==> src/rtl/xnor_match_lock_pkg.sv <==
// Shared definitions for the XNOR match-lock stage and the sync stages downstream of it.
package xnor_match_lock_pkg;

    typedef enum logic {
        HUNT   = 1'b0,
        LOCKED = 1'b1
    } state_e;

    localparam int DEF_LOCK_COUNT = 8;
    localparam int DEF_MISS_LIMIT = 3;
    localparam int DEF_CNT_W      = 4;

endpackage

==> src/rtl/xnor_match_lock_run_counter.sv <==
// Clearable, enabled run counter that saturates at LIMIT.
// hit_o flags that the next increment reaches LIMIT.
module xnor_match_lock_run_counter #(
    parameter int W     = 4,
    parameter int LIMIT = 8
) (
    input  logic         clk_i,
    input  logic         rst_n_i,
    input  logic         clear_i,
    input  logic         inc_i,
    output logic [W-1:0] cnt_o,
    output logic         hit_o
);

    localparam logic [W-1:0] LIM_W   = W'(LIMIT);
    localparam logic [W:0]   LIM_W1  = (W+1)'(LIMIT);

    logic [W-1:0] cnt_q, cnt_d;

    assign hit_o = (({1'b0, cnt_q} + 1'b1) == LIM_W1);
    assign cnt_o = cnt_q;

    always_comb begin
        cnt_d = cnt_q;
        if (clear_i) begin
            cnt_d = '0;
        end else if (inc_i && (cnt_q != LIM_W)) begin
            cnt_d = cnt_q + 1'b1;
        end
    end

    always_ff @(posedge clk_i or negedge rst_n_i) begin
        if (!rst_n_i) begin
            cnt_q <= '0;
        end else begin
            cnt_q <= cnt_d;
        end
    end

endmodule

==> src/rtl/xnor_match_lock.sv <==
// Lock detector behind the XNOR equality gate: declares lock after a run of
// matches and drops it after a run of misses, with one-cycle event pulses.
//
// state  | meaning
// HUNT   | counting consecutive matches toward LOCK_COUNT
// LOCKED | lock held; counting consecutive misses toward MISS_LIMIT
module xnor_match_lock
    import xnor_match_lock_pkg::*;
#(
    parameter int LOCK_COUNT = DEF_LOCK_COUNT,
    parameter int MISS_LIMIT = DEF_MISS_LIMIT,
    parameter int CNT_W      = DEF_CNT_W
) (
    input  logic             clk_i,
    input  logic             rst_n_i,
    input  logic             in_valid_i,
    input  logic             eq_i,
    input  logic             clear_i,
    output logic             locked_o,
    output logic             lock_pulse_o,
    output logic             loss_pulse_o,
    output logic [CNT_W-1:0] match_cnt_o,
    output logic [CNT_W-1:0] miss_cnt_o
);

    if (LOCK_COUNT < 1 || LOCK_COUNT > (2**CNT_W) - 1) begin : g_bad_lock_count
        $error("xnor_match_lock: LOCK_COUNT out of range 1..2^CNT_W-1");
    end
    if (MISS_LIMIT < 1 || MISS_LIMIT > (2**CNT_W) - 1) begin : g_bad_miss_limit
        $error("xnor_match_lock: MISS_LIMIT out of range 1..2^CNT_W-1");
    end

    state_e state_q, state_d;
    logic   lock_pulse_q, lock_pulse_d;
    logic   loss_pulse_q, loss_pulse_d;
    logic   match_clr, match_inc, match_hit;
    logic   miss_clr, miss_inc, miss_hit;

    xnor_match_lock_run_counter #(
        .W     (CNT_W),
        .LIMIT (LOCK_COUNT)
    ) u_match_cnt (
        .clk_i   (clk_i),
        .rst_n_i (rst_n_i),
        .clear_i (match_clr),
        .inc_i   (match_inc),
        .cnt_o   (match_cnt_o),
        .hit_o   (match_hit)
    );

    xnor_match_lock_run_counter #(
        .W     (CNT_W),
        .LIMIT (MISS_LIMIT)
    ) u_miss_cnt (
        .clk_i   (clk_i),
        .rst_n_i (rst_n_i),
        .clear_i (miss_clr),
        .inc_i   (miss_inc),
        .cnt_o   (miss_cnt_o),
        .hit_o   (miss_hit)
    );

    always_comb begin
        state_d      = state_q;
        lock_pulse_d = 1'b0;
        loss_pulse_d = 1'b0;
        match_clr    = 1'b0;
        match_inc    = 1'b0;
        miss_clr     = 1'b0;
        miss_inc     = 1'b0;

        if (clear_i) begin
            state_d   = HUNT;
            match_clr = 1'b1;
            miss_clr  = 1'b1;
        end else if (in_valid_i) begin
            unique case (state_q)
                HUNT: begin
                    if (eq_i) begin
                        // the counter lands exactly on LOCK_COUNT on the locking sample
                        match_inc = 1'b1;
                        if (match_hit) begin
                            state_d      = LOCKED;
                            lock_pulse_d = 1'b1;
                            miss_clr     = 1'b1;
                        end
                    end else begin
                        match_clr = 1'b1;
                    end
                end
                LOCKED: begin
                    if (eq_i) begin
                        miss_clr = 1'b1;
                    end else if (miss_hit) begin
                        state_d      = HUNT;
                        loss_pulse_d = 1'b1;
                        match_clr    = 1'b1;
                        miss_clr     = 1'b1;
                    end else begin
                        miss_inc = 1'b1;
                    end
                end
                default: state_d = HUNT;
            endcase
        end
    end

    always_ff @(posedge clk_i or negedge rst_n_i) begin
        if (!rst_n_i) begin
            state_q      <= HUNT;
            lock_pulse_q <= 1'b0;
            loss_pulse_q <= 1'b0;
        end else begin
            state_q      <= state_d;
            lock_pulse_q <= lock_pulse_d;
            loss_pulse_q <= loss_pulse_d;
        end
    end

    assign locked_o     = (state_q == LOCKED);
    assign lock_pulse_o = lock_pulse_q;
    assign loss_pulse_o = loss_pulse_q;

endmodule
==> config.mk <==
export PLATFORM = asap7
export DESIGN_NAME = xnor_match_lock
export DESIGN_NICKNAME = d
export VERILOG_FILES = /design/src/rtl/xnor_match_lock_pkg.sv /design/src/rtl/xnor_match_lock_run_counter.sv /design/src/rtl/xnor_match_lock.sv
export SDC_FILE = /design/constraint.sdc
export NUM_CORES = 1
export LEC_CHECK = 0
export BUFFER_PORTS_ARGS = -buffer_cell BUFx2_ASAP7_75t_R
export CORE_MARGIN = 1
export CORE_UTILIZATION = 53
export CORNER = TC
export CTS_CLUSTER_SIZE = 25
export DETAILED_ROUTE_END_ITERATION = 8
export PLACE_DENSITY = 0.79
export SYNTH_ARGS = -nofsm -noshare
export SYNTH_HDL_FRONTEND = slang
export SYNTH_SLANG_ARGS = --single-unit
==> constraint.sdc <==
# times in ps, capacitances in fF
create_clock -name clk_i -period 300 [get_ports clk_i]
set_input_delay 90 -clock clk_i [delete_from_list [all_inputs] [get_ports clk_i]]
set_output_delay 90 -clock clk_i [all_outputs]
set_load 2 [all_outputs]
==> results.yml, run 1 <==
drt:
  drc_errors: 0
  vias_per_cell: 5.43
  wl_um: 167
  dr_wl_m4_um: 12
  dr.pass1.iters: 2
  ant_nets: 0
  vias: 701
  drt_iter0_drc: 11
  m3_length_um: 80
  wl_per_cell_um: 1.29
  drt-m2-wl_um: 64
synthesis:
  syn_inst: 71
  ys_seq_area_frac: 0.430
  synth_seq_cells: 11
  synth_compound_area_frac: 0.182
  avgSynthCellArea_sq_um: 0.137
  synth_xor_area_frac: 0.0165
  synth-async-reset-ratio: 1.00
  synth_fa_ha_area_frac: 0
  syn_area_sq_um: 9.70
  synth_top_area_share: 0.430
  synth_comb_area_leader: "simple AND/OR/NAND/NOR gates"
  synth.most_common_cell: "INVx1"
  ys_warn_count: 1
  synthSimpleGateAreaFrac: 0.292
  synthTopCellsByCount: "12 x INVx1, 11 x DFFASRHQNx1, 6 x OR3x1, 5 x AND2x2, 5 x AND3x1"
  synth_ff_type: "DFFASRHQNx1"
  synth_cell_types: 25
  synth_top_area_cell: "DFFASRHQNx1"
  synth.area.top_cells: "DFFASRHQNx1 43%, INVx1 5.4%, OR3x1 5.4%"
final_layout:
  area.growth.synth_to_final_pct: 26.9
  fillCellCount: 102
  multi_input_area_sq_um: 4.75
  antenna-diode-count: 0
  regArea_sq_um: 4.17
  stdcell_area_sq_um: 12.3
  drive_above_1_share: 0.374
  nets: 105
timing:
  finalSetupViolCount: 0
  hold_viol: 0
  drv_slew: 0
  fin_tns_setup_ps: 0
  hold_slack_ps: 45.0
  fin_skew_ps: 2.69
  rsz0062_at_grt: "false"
  slew_headroom: 0.742
  period_needed_ps: 275
  timing.fmax_mhz: 3640
  post-route-period-util: 0.917
  worst_slew_pin_slew_ps: 82.4
critical_path:
  critical_path.top_delay_family: "flip-flops"
  slowest_stage: "DFFASRHQNx1"
  reg2reg_slack_ps: 68
  max_stage_delay_ps: 78
  crit_type: "reg2out"
  cp_cell_sequence: "INVx1, BUFx2"
  crit_required_ps: 210
  timing.critical_path.buf_inv: 2
  reg2reg_to: "u_miss_cnt.cnt_o[1]$_DFFE_PN0P_"
  end_kind: "primary output"
  r2r_start: "locked_o$_DFFE_PN0P_"
  cp.arrival_ps: 185
  cp_max_fo: 5
  r2r_cells: 4
  crit_path_start_kind: "flop"
floorplanning:
  coreArea_sq_um: 17.1
  std_cell_rows: 15
  start_util: 0.568
  io_pins: 16
  dieArea_sq_um: 39.4
  die_w_um: 6.28
  die_h_um: 6.28
clock_network:
  numCtsBuffers: 3
  h-tree-depth: 1
  root_buffer: "BUFx2"
  cts_tree: "built"
  clk_pin_slew_ps: 21
  clk_latency_ps: 41
  post_cts_resized: 0
  postCtsSetupBuffers: 0
  clkSinkCount: 11
  holdBufCountCts: 0
  clock_path_buffers: 2
status:
  status: "finished clean"
pwr:
  pwr-share-comb: 0.123
  p_int_mw: 0.0400
  clock_power_share: 0.468
  power.leakage_nw: 9.10
  power_switching_mw: 0.0195
  powerDensity_nw_per_um2: 4840
  p_sw_frac: 0.328
  ir_worst_vdd_mv: 1.17
  p_seq_frac: 0.409
placed_design:
  place_area_sq_um: 12.0
  io_buffers: 15
  place.detailed.hpwl_um: 132
  place_congestion: 0.492
global_routing:
  grt_pass1_vias: 622
  overflow: 0
  grt_max_degree: 12
  grt.total_usage: 0.0570
  grt_first_pass_wirelength_um: 275
worst_hold_path:
  hp-class: "in2async"
run:
  max_cap_viol_count: 0
==> stage by stage <==
stage | worst slack (ps) | power (mW) | utilization | cells
floorplan | 70.7 | 0.0293 | - | 81
global placement | 38.7 | 0.0323 | 0.704 | 125
detailed placement | 37.8 | 0.0324 | 0.704 | 125
CTS | 24.8 | 0.0597 | 0.721 | 129
global route | 17.5 | 0.0620 | 0.721 | 129
finish | 25.0 | 0.0595 | 0.721 | 129
==> power by group through the flow <==
| stage | clock network (mW) | registers, mW | logic (mW) |
|---|---|---|---|
| floorplan | 0 | 0.0250 | 0.00426 |
| global placement | 0 | 0.0251 | 0.00726 |
| detailed placement | 0 | 0.0251 | 0.00732 |
| CTS | 0.0280 | 0.0243 | 0.00733 |
| global route | 0.0298 | 0.0243 | 0.00782 |
| finish | 0.0279 | 0.0243 | 0.00734 |
==> worst max path at each step <==
stage / start / endpoint / cells past startpoint
4_1_cts: u_miss_cnt.cnt_o[1]$_DFFE_PN0P_ / miss_cnt_o[1] / 2
3_5_place_dp: in_valid_i / u_miss_cnt.cnt_o[2]$_DFFE_PN0P_ / 5
2_1_floorplan: in_valid_i / u_miss_cnt.cnt_o[2]$_DFFE_PN0P_ / 4
6_report: u_miss_cnt.cnt_o[1]$_DFFE_PN0P_ / miss_cnt_o[1] / 2
3_3_place_gp: in_valid_i / u_miss_cnt.cnt_o[2]$_DFFE_PN0P_ / 5
5_1_grt: u_miss_cnt.cnt_o[1]$_DFFE_PN0P_ / miss_cnt_o[1] / 2
==> state kept, by name, indices dropped and copies added, names as in the netlist <==
signal             count
loss_pulse_o           1
lock_pulse_o           1
u_miss_cnt.cnt_o       4
locked_o               1
u_match_cnt.cnt_o      4
==> cells by family after synthesis <==
group | count (synthesis)
other cells | 1
xor+xnor | 1
flops | 11
simple gates | 30
buf+inv | 15
compound gates | 13
==> layer usage <==
| metal | vias to the layer above | share of wire | global-route usage |
|---|---|---|---|
| M6 | 0 | 0 | 0 |
| M1 | 282 | - | - |
| M3 | 37 | 0.48 | 0.101 |
| M2 | 370 | 0.38 | 0.119 |
| M4 | 12 | 0.072 | 0.0216 |
| M7 | - | 0 | 0 |
| M5 | 0 | 0.060 | 0.0421 |
==> worst register-to-register path: cells and delay by family (launching register included) <==
kind | cells | stage delay, ps
AOI/OAI and AO/OA | 1 | 45
and+or+nand+nor | 3 | 103
DFF | 1 | 81
==> cell usage in the layout, fill, tap and decap left out, drive strengths merged <==
master	instances
XNOR2	1
OAI21	3
NAND3	1
NOR2	2
OA21	2
INV	14
OR2	1
NAND2	3
AND5	1
BUF	19
OA221	1
AOI21	3
DFFASRHQN	11
OR4	2
AND4	1
AO31	1
TIEHI	11
AND2	5
AO21	2
OR3	6
OA31	1
AND3	8
==> final cells by class <==
class / instances / share of cell area
tie: 11 / 0.0391
multi-input combinational: 44 / 0.386
sequential: 11 / 0.339
timing repair buffer: 15 / 0.0889
inverter: 14 / 0.0521
clock buffer: 4 / 0.0237
tap: 30 / 0.0711
Note: power is estimated with default switching activity, not from simulation.
==> run 2, diff against run 1 <==
--- a/config.mk
+++ b/config.mk
@@ -15,3 +15,4 @@
 export SYNTH_ARGS = -nofsm -noshare
 export SYNTH_HDL_FRONTEND = slang
 export SYNTH_SLANG_ARGS = --single-unit
+export TNS_END_PERCENT = 20
==> constraint.sdc (replaced) <==
# times in ps, capacitances in fF
create_clock -name clk_i -period 270 [get_ports clk_i]
set_input_delay 81 -clock clk_i [delete_from_list [all_inputs] [get_ports clk_i]]
set_output_delay 81 -clock clk_i [all_outputs]
set_load 2 [all_outputs]
==> results.yml, run 2 (same netlist as run 1, synthesis figures left out) <==
status:
  status: "finished clean"
worst_hold_path:
  hp-class: "in2async"
drt:
  vias: 734
  drc_errors: 0
  wl_um: 178
  ant_nets: 0
  wl_per_cell_um: 1.36
  drt_iter0_drc: 12
  dr.pass1.iters: 3
  vias_per_cell: 5.60
floorplanning:
  coreArea_sq_um: 17.1
  std_cell_rows: 15
  die_w_um: 6.28
  io_pins: 16
  die_h_um: 6.28
  start_util: 0.568
  dieArea_sq_um: 39.4
final_layout:
  antenna-diode-count: 0
  area.growth.synth_to_final_pct: 28.9
  regArea_sq_um: 4.17
  nets: 107
  layout_common_cells: "19 x BUFx2, 11 x INVx1, 11 x DFFASRHQNx1, 11 x TIEHIx1, 6 x OR3x1"
  final_common_cell: "BUFx2"
  drive_above_1_share: 0.396
  fillCellCount: 95
  multi_input_area_sq_um: 4.75
clock_network:
  clk_pin_slew_ps: 20
  numCtsBuffers: 3
  root_buffer: "BUFx2"
  cts_tree: "built"
  clkSinkCount: 11
  holdBufCountCts: 0
  clk_latency_ps: 40
  h-tree-depth: 1
  clock_path_buffers: 2
pwr:
  ir_worst_vdd_mv: 1.87
  power.leakage_nw: 9.57
  powerDensity_nw_per_um2: 5320
  power_mw: 0.0664
timing:
  fin_tns_setup_ps: 0
  period_needed_ps: 256
  post-route-period-util: 0.950
  finalSetupViolCount: 0
  drv_slew: 0
  slew_headroom: 0.791
  rsz0062_at_grt: "false"
  timing.fmax_mhz: 3900
  worst_slew_pin_slew_ps: 66.8
  fin_skew_ps: 2.39
  hold_viol: 0
global_routing:
  grt.total_usage: 0.0586
  grt_first_pass_wirelength_um: 288
  overflow: 0
  grt_max_degree: 12
  grt_pass1_vias: 666
placed_design:
  io_buffers: 15
  place_congestion: 0.491
  place.detailed.hpwl_um: 143
critical_path:
  cp_max_fo: 6
  crit_type: "reg2out"
  crit_path_start_kind: "flop"
  cp.arrival_ps: 175
  crit_required_ps: 189
  end_kind: "primary output"
  reg2reg_slack_ps: 31
run:
  max_cap_viol_count: 0
==> run 2: cell types whose count changed in the layout (fill, tap and decap cells not counted), sizes merged <==
cell	before	now
BUF	19	21
==> run 2: path summary, 6_finish.rpt <==
check,start,to,depth (start not counted)
setup / recovery,locked_o$_DFFE_PN0P_,locked_o,2
hold / removal,rst_n_i,u_match_cnt.cnt_o[2]$_DFFE_PN0P_,1
setup reg to reg,locked_o$_DFFE_PN0P_,u_miss_cnt.cnt_o[2]$_DFFE_PN0P_,4
hold reg to reg,u_match_cnt.cnt_o[2]$_DFFE_PN0P_,u_match_cnt.cnt_o[2]$_DFFE_PN0P_,2
max in group asynchronous,rst_n_i,u_match_cnt.cnt_o[1]$_DFFE_PN0P_,1
min in group clk_i,clear_i,locked_o$_DFFE_PN0P_,2
==> run 2: report_power, final <==
part / internal [mW] / switching [mW]
clock: 0.0150 / 0.0162
combinational: 0.00286 / 0.00536
sequential: 0.0266 / 0.000485
total: 0.0444 / 0.0220
==> run 2: metrics by stage <==
stage / util / worst slack, ps / std cells / area (sq um) / hold slack [ps]
after CTS: 0.726 / 3.40 / 130 / 12.4 / 37.2
after detailed placement: 0.709 / 15.9 / 126 / 12.1 / 76.3
after global placement: 0.709 / 17.4 / 126 / 12.1 / 75.7
after global routing: 0.732 / 8.16 / 131 / 12.5 / 35.1
after floorplan: - / 49.1 / 81 / 10.1 / 59.8
final: 0.732 / 13.6 / 131 / 12.5 / 36.3
==> run 2: area by class of cell <==
type                            instances  share of cell area
Clock buffer                            4              0.0233
Tap cell                               30              0.0700
Tie cell                               11              0.0385
Multi-Input combinational cell         44               0.380
Inverter                               14              0.0525
Sequential cell                        11               0.334
Timing Repair Buffer                   17               0.102
==> run 2: critical path: stages, from the launching register on <==
cell         delay, ps
DFFASRHQNx1         86
INVx2               22
BUFx2               25
==> run 2: per-layer routing <==
metal / part of all wire / global-route usage / routed length [um] / vias to the layer above
M3: 0.50 / 0.105 / 89 / 39
M2: 0.38 / 0.128 / 67 / 397
M7: 0 / 0 / 0 / -
M6: 0 / 0 / 0 / 0
M5: 0.056 / 0.0411 / 10 / 0
M4: 0.062 / 0.0175 / 11 / 12
M1: - / - / - / 286
==> run 2: repair_timing <==
item / in CTS / in global routing
setup buffers: 0 / 1
endpoints found under the setup margin: 0 / 2
resized for setup: 0 / 1
==> run 3, diff against run 2 <==
--- a/config.mk
+++ b/config.mk
@@ -5,13 +5,12 @@
 export SDC_FILE = /design/constraint.sdc
 export NUM_CORES = 1
 export LEC_CHECK = 0
-export BUFFER_PORTS_ARGS = -buffer_cell BUFx2_ASAP7_75t_R
 export CORE_MARGIN = 1
-export CORE_UTILIZATION = 53
+export CORE_UTILIZATION = 28
 export CORNER = TC
 export CTS_CLUSTER_SIZE = 25
 export DETAILED_ROUTE_END_ITERATION = 8
-export PLACE_DENSITY = 0.79
+export DONT_BUFFER_PORTS = 1
 export SYNTH_ARGS = -nofsm -noshare
 export SYNTH_HDL_FRONTEND = slang
 export SYNTH_SLANG_ARGS = --single-unit
==> results.yml, run 3 (same netlist as run 1, synthesis figures left out) <==
final_layout:
  regArea_sq_um: 4.17
  nets: 92
  antenna-diode-count: 0
  fin_cells: 128
  drive_above_1_share: 0.279
  final_common_cell: "INVx1"
  layout_common_cells: "12 x INVx1, 11 x DFFASRHQNx1, 11 x TIEHIx1, 6 x OR3x1"
  multi_input_area_sq_um: 4.75
  area.growth.synth_to_final_pct: 21.0
  fillCellCount: 173
clock_network:
  h-tree-depth: 1
  cts_tree: "built"
  numCtsBuffers: 3
  clock_path_buffers: 2
  postCtsSetupBuffers: 0
  clk_latency_ps: 39
  clk_pin_slew_ps: 20
  holdBufCountCts: 0
  root_buffer: "BUFx2"
  clkSinkCount: 11
  post_cts_resized: 0
critical_path:
  crit_type: "reg2out"
  critical_path.top_delay_family: "flip-flops"
  crit_path_start_kind: "flop"
  crit_required_ps: 189
  cp_cell_sequence: "INVx1, BUFx3"
  end_kind: "primary output"
  max_stage_delay_ps: 82
  slowest_stage: "DFFASRHQNx1"
  cp.arrival_ps: 169
  timing.critical_path.buf_inv: 2
  cp_max_fo: 6
timing:
  slew_headroom: 0.814
  period_needed_ps: 250
  finalSetupViolCount: 0
  fin_tns_setup_ps: 0
  rsz0062_at_grt: "false"
  hold_slack_ps: 14.7
  drv_slew: 0
  timing.fmax_mhz: 3990
  fin_skew_ps: 2.40
  post-route-period-util: 0.928
  hold_viol: 0
  worst_slew_pin_slew_ps: 59.5
  final.setup.worst_slack_ps: 19.5
global_routing:
  grt_max_degree: 12
  grt_first_pass_wirelength_um: 277
  grt_pass1_vias: 614
  grt.total_usage: 0.0375
  overflow: 0
floorplanning:
  dieArea_sq_um: 62.2
  start_util: 0.293
  io_pins: 16
  die_h_um: 7.88
  std_cell_rows: 21
  coreArea_sq_um: 33.1
  die_w_um: 7.88
drt:
  wl_um: 165
  vias: 633
  vias_per_cell: 4.95
  drt_iter0_drc: 21
  wl_per_cell_um: 1.29
  ant_nets: 0
  drc_errors: 0
  dr.pass1.iters: 2
placed_design:
  place_congestion: 0.480
  place_ws_ps: 38.5
  io_buffers: 0
  place_inst: 124
  place.detailed.hpwl_um: 139
worst_hold_path:
  hp-class: "in2async"
pwr:
  power.leakage_nw: 7.80
  powerDensity_nw_per_um2: 5320
  ir_worst_vdd_mv: 2.68
run:
  max_cap_viol_count: 0
status:
  status: "finished clean"
## run 3: path summary, 6_finish.rpt
check	from	end	slack, ps	depth (start not counted)
max	locked_o$_DFFE_PN0P_	locked_o	20	2
min	rst_n_i	u_match_cnt.cnt_o[0]$_DFFE_PN0P_	15	0
max reg2reg	locked_o$_DFFE_PN0P_	u_miss_cnt.cnt_o[2]$_DFFE_PN0P_	37	4
min reg2reg	u_match_cnt.cnt_o[2]$_DFFE_PN0P_	u_match_cnt.cnt_o[2]$_DFFE_PN0P_	74	2
max in group asynchronous	rst_n_i	u_miss_cnt.cnt_o[2]$_DFFE_PN0P_	241	0
min in group clk_i	clear_i	locked_o$_DFFE_PN0P_	31	1
## run 3: per-layer routing
metal  routed length, um  track usage  vias to the layer above
M7                     0            0                        -
M6                     0            0                        0
M5                     5       0.0122                        0
M4                    23       0.0264                        7
M3                    67       0.0617                       28
M2                    69       0.0870                      342
M1                     -            -                      256
## run 3: layout make-up
class | count | share of cell area
flip-flops and latches | 11 | 0.355
clock buffers | 4 | 0.0248
multi-input cells | 44 | 0.405
tie cells | 11 | 0.0410
repair buffers | 2 | 0.0149
inverters | 14 | 0.0547
well taps | 42 | 0.104
## run 3: metrics by stage
| stage | instance area [sq um] | power, mW | utilization |
|---|---|---|---|
| finish | 11.7 | 0.0625 | 0.355 |
| floorplan | 10.1 | 0.0325 | - |
| CTS | 11.7 | 0.0634 | 0.355 |
| detailed placement | 11.4 | 0.0329 | 0.346 |
| global placement | 11.4 | 0.0329 | 0.346 |
| global route | 11.7 | 0.0657 | 0.355 |
## run 3: power by group
group          total, mW  internal [mW]  switching [mW]  leakage, nW
registers         0.0270         0.0266        0.000462         1.55
clock network     0.0304         0.0150          0.0154        0.273
logic            0.00503        0.00188         0.00315         5.97
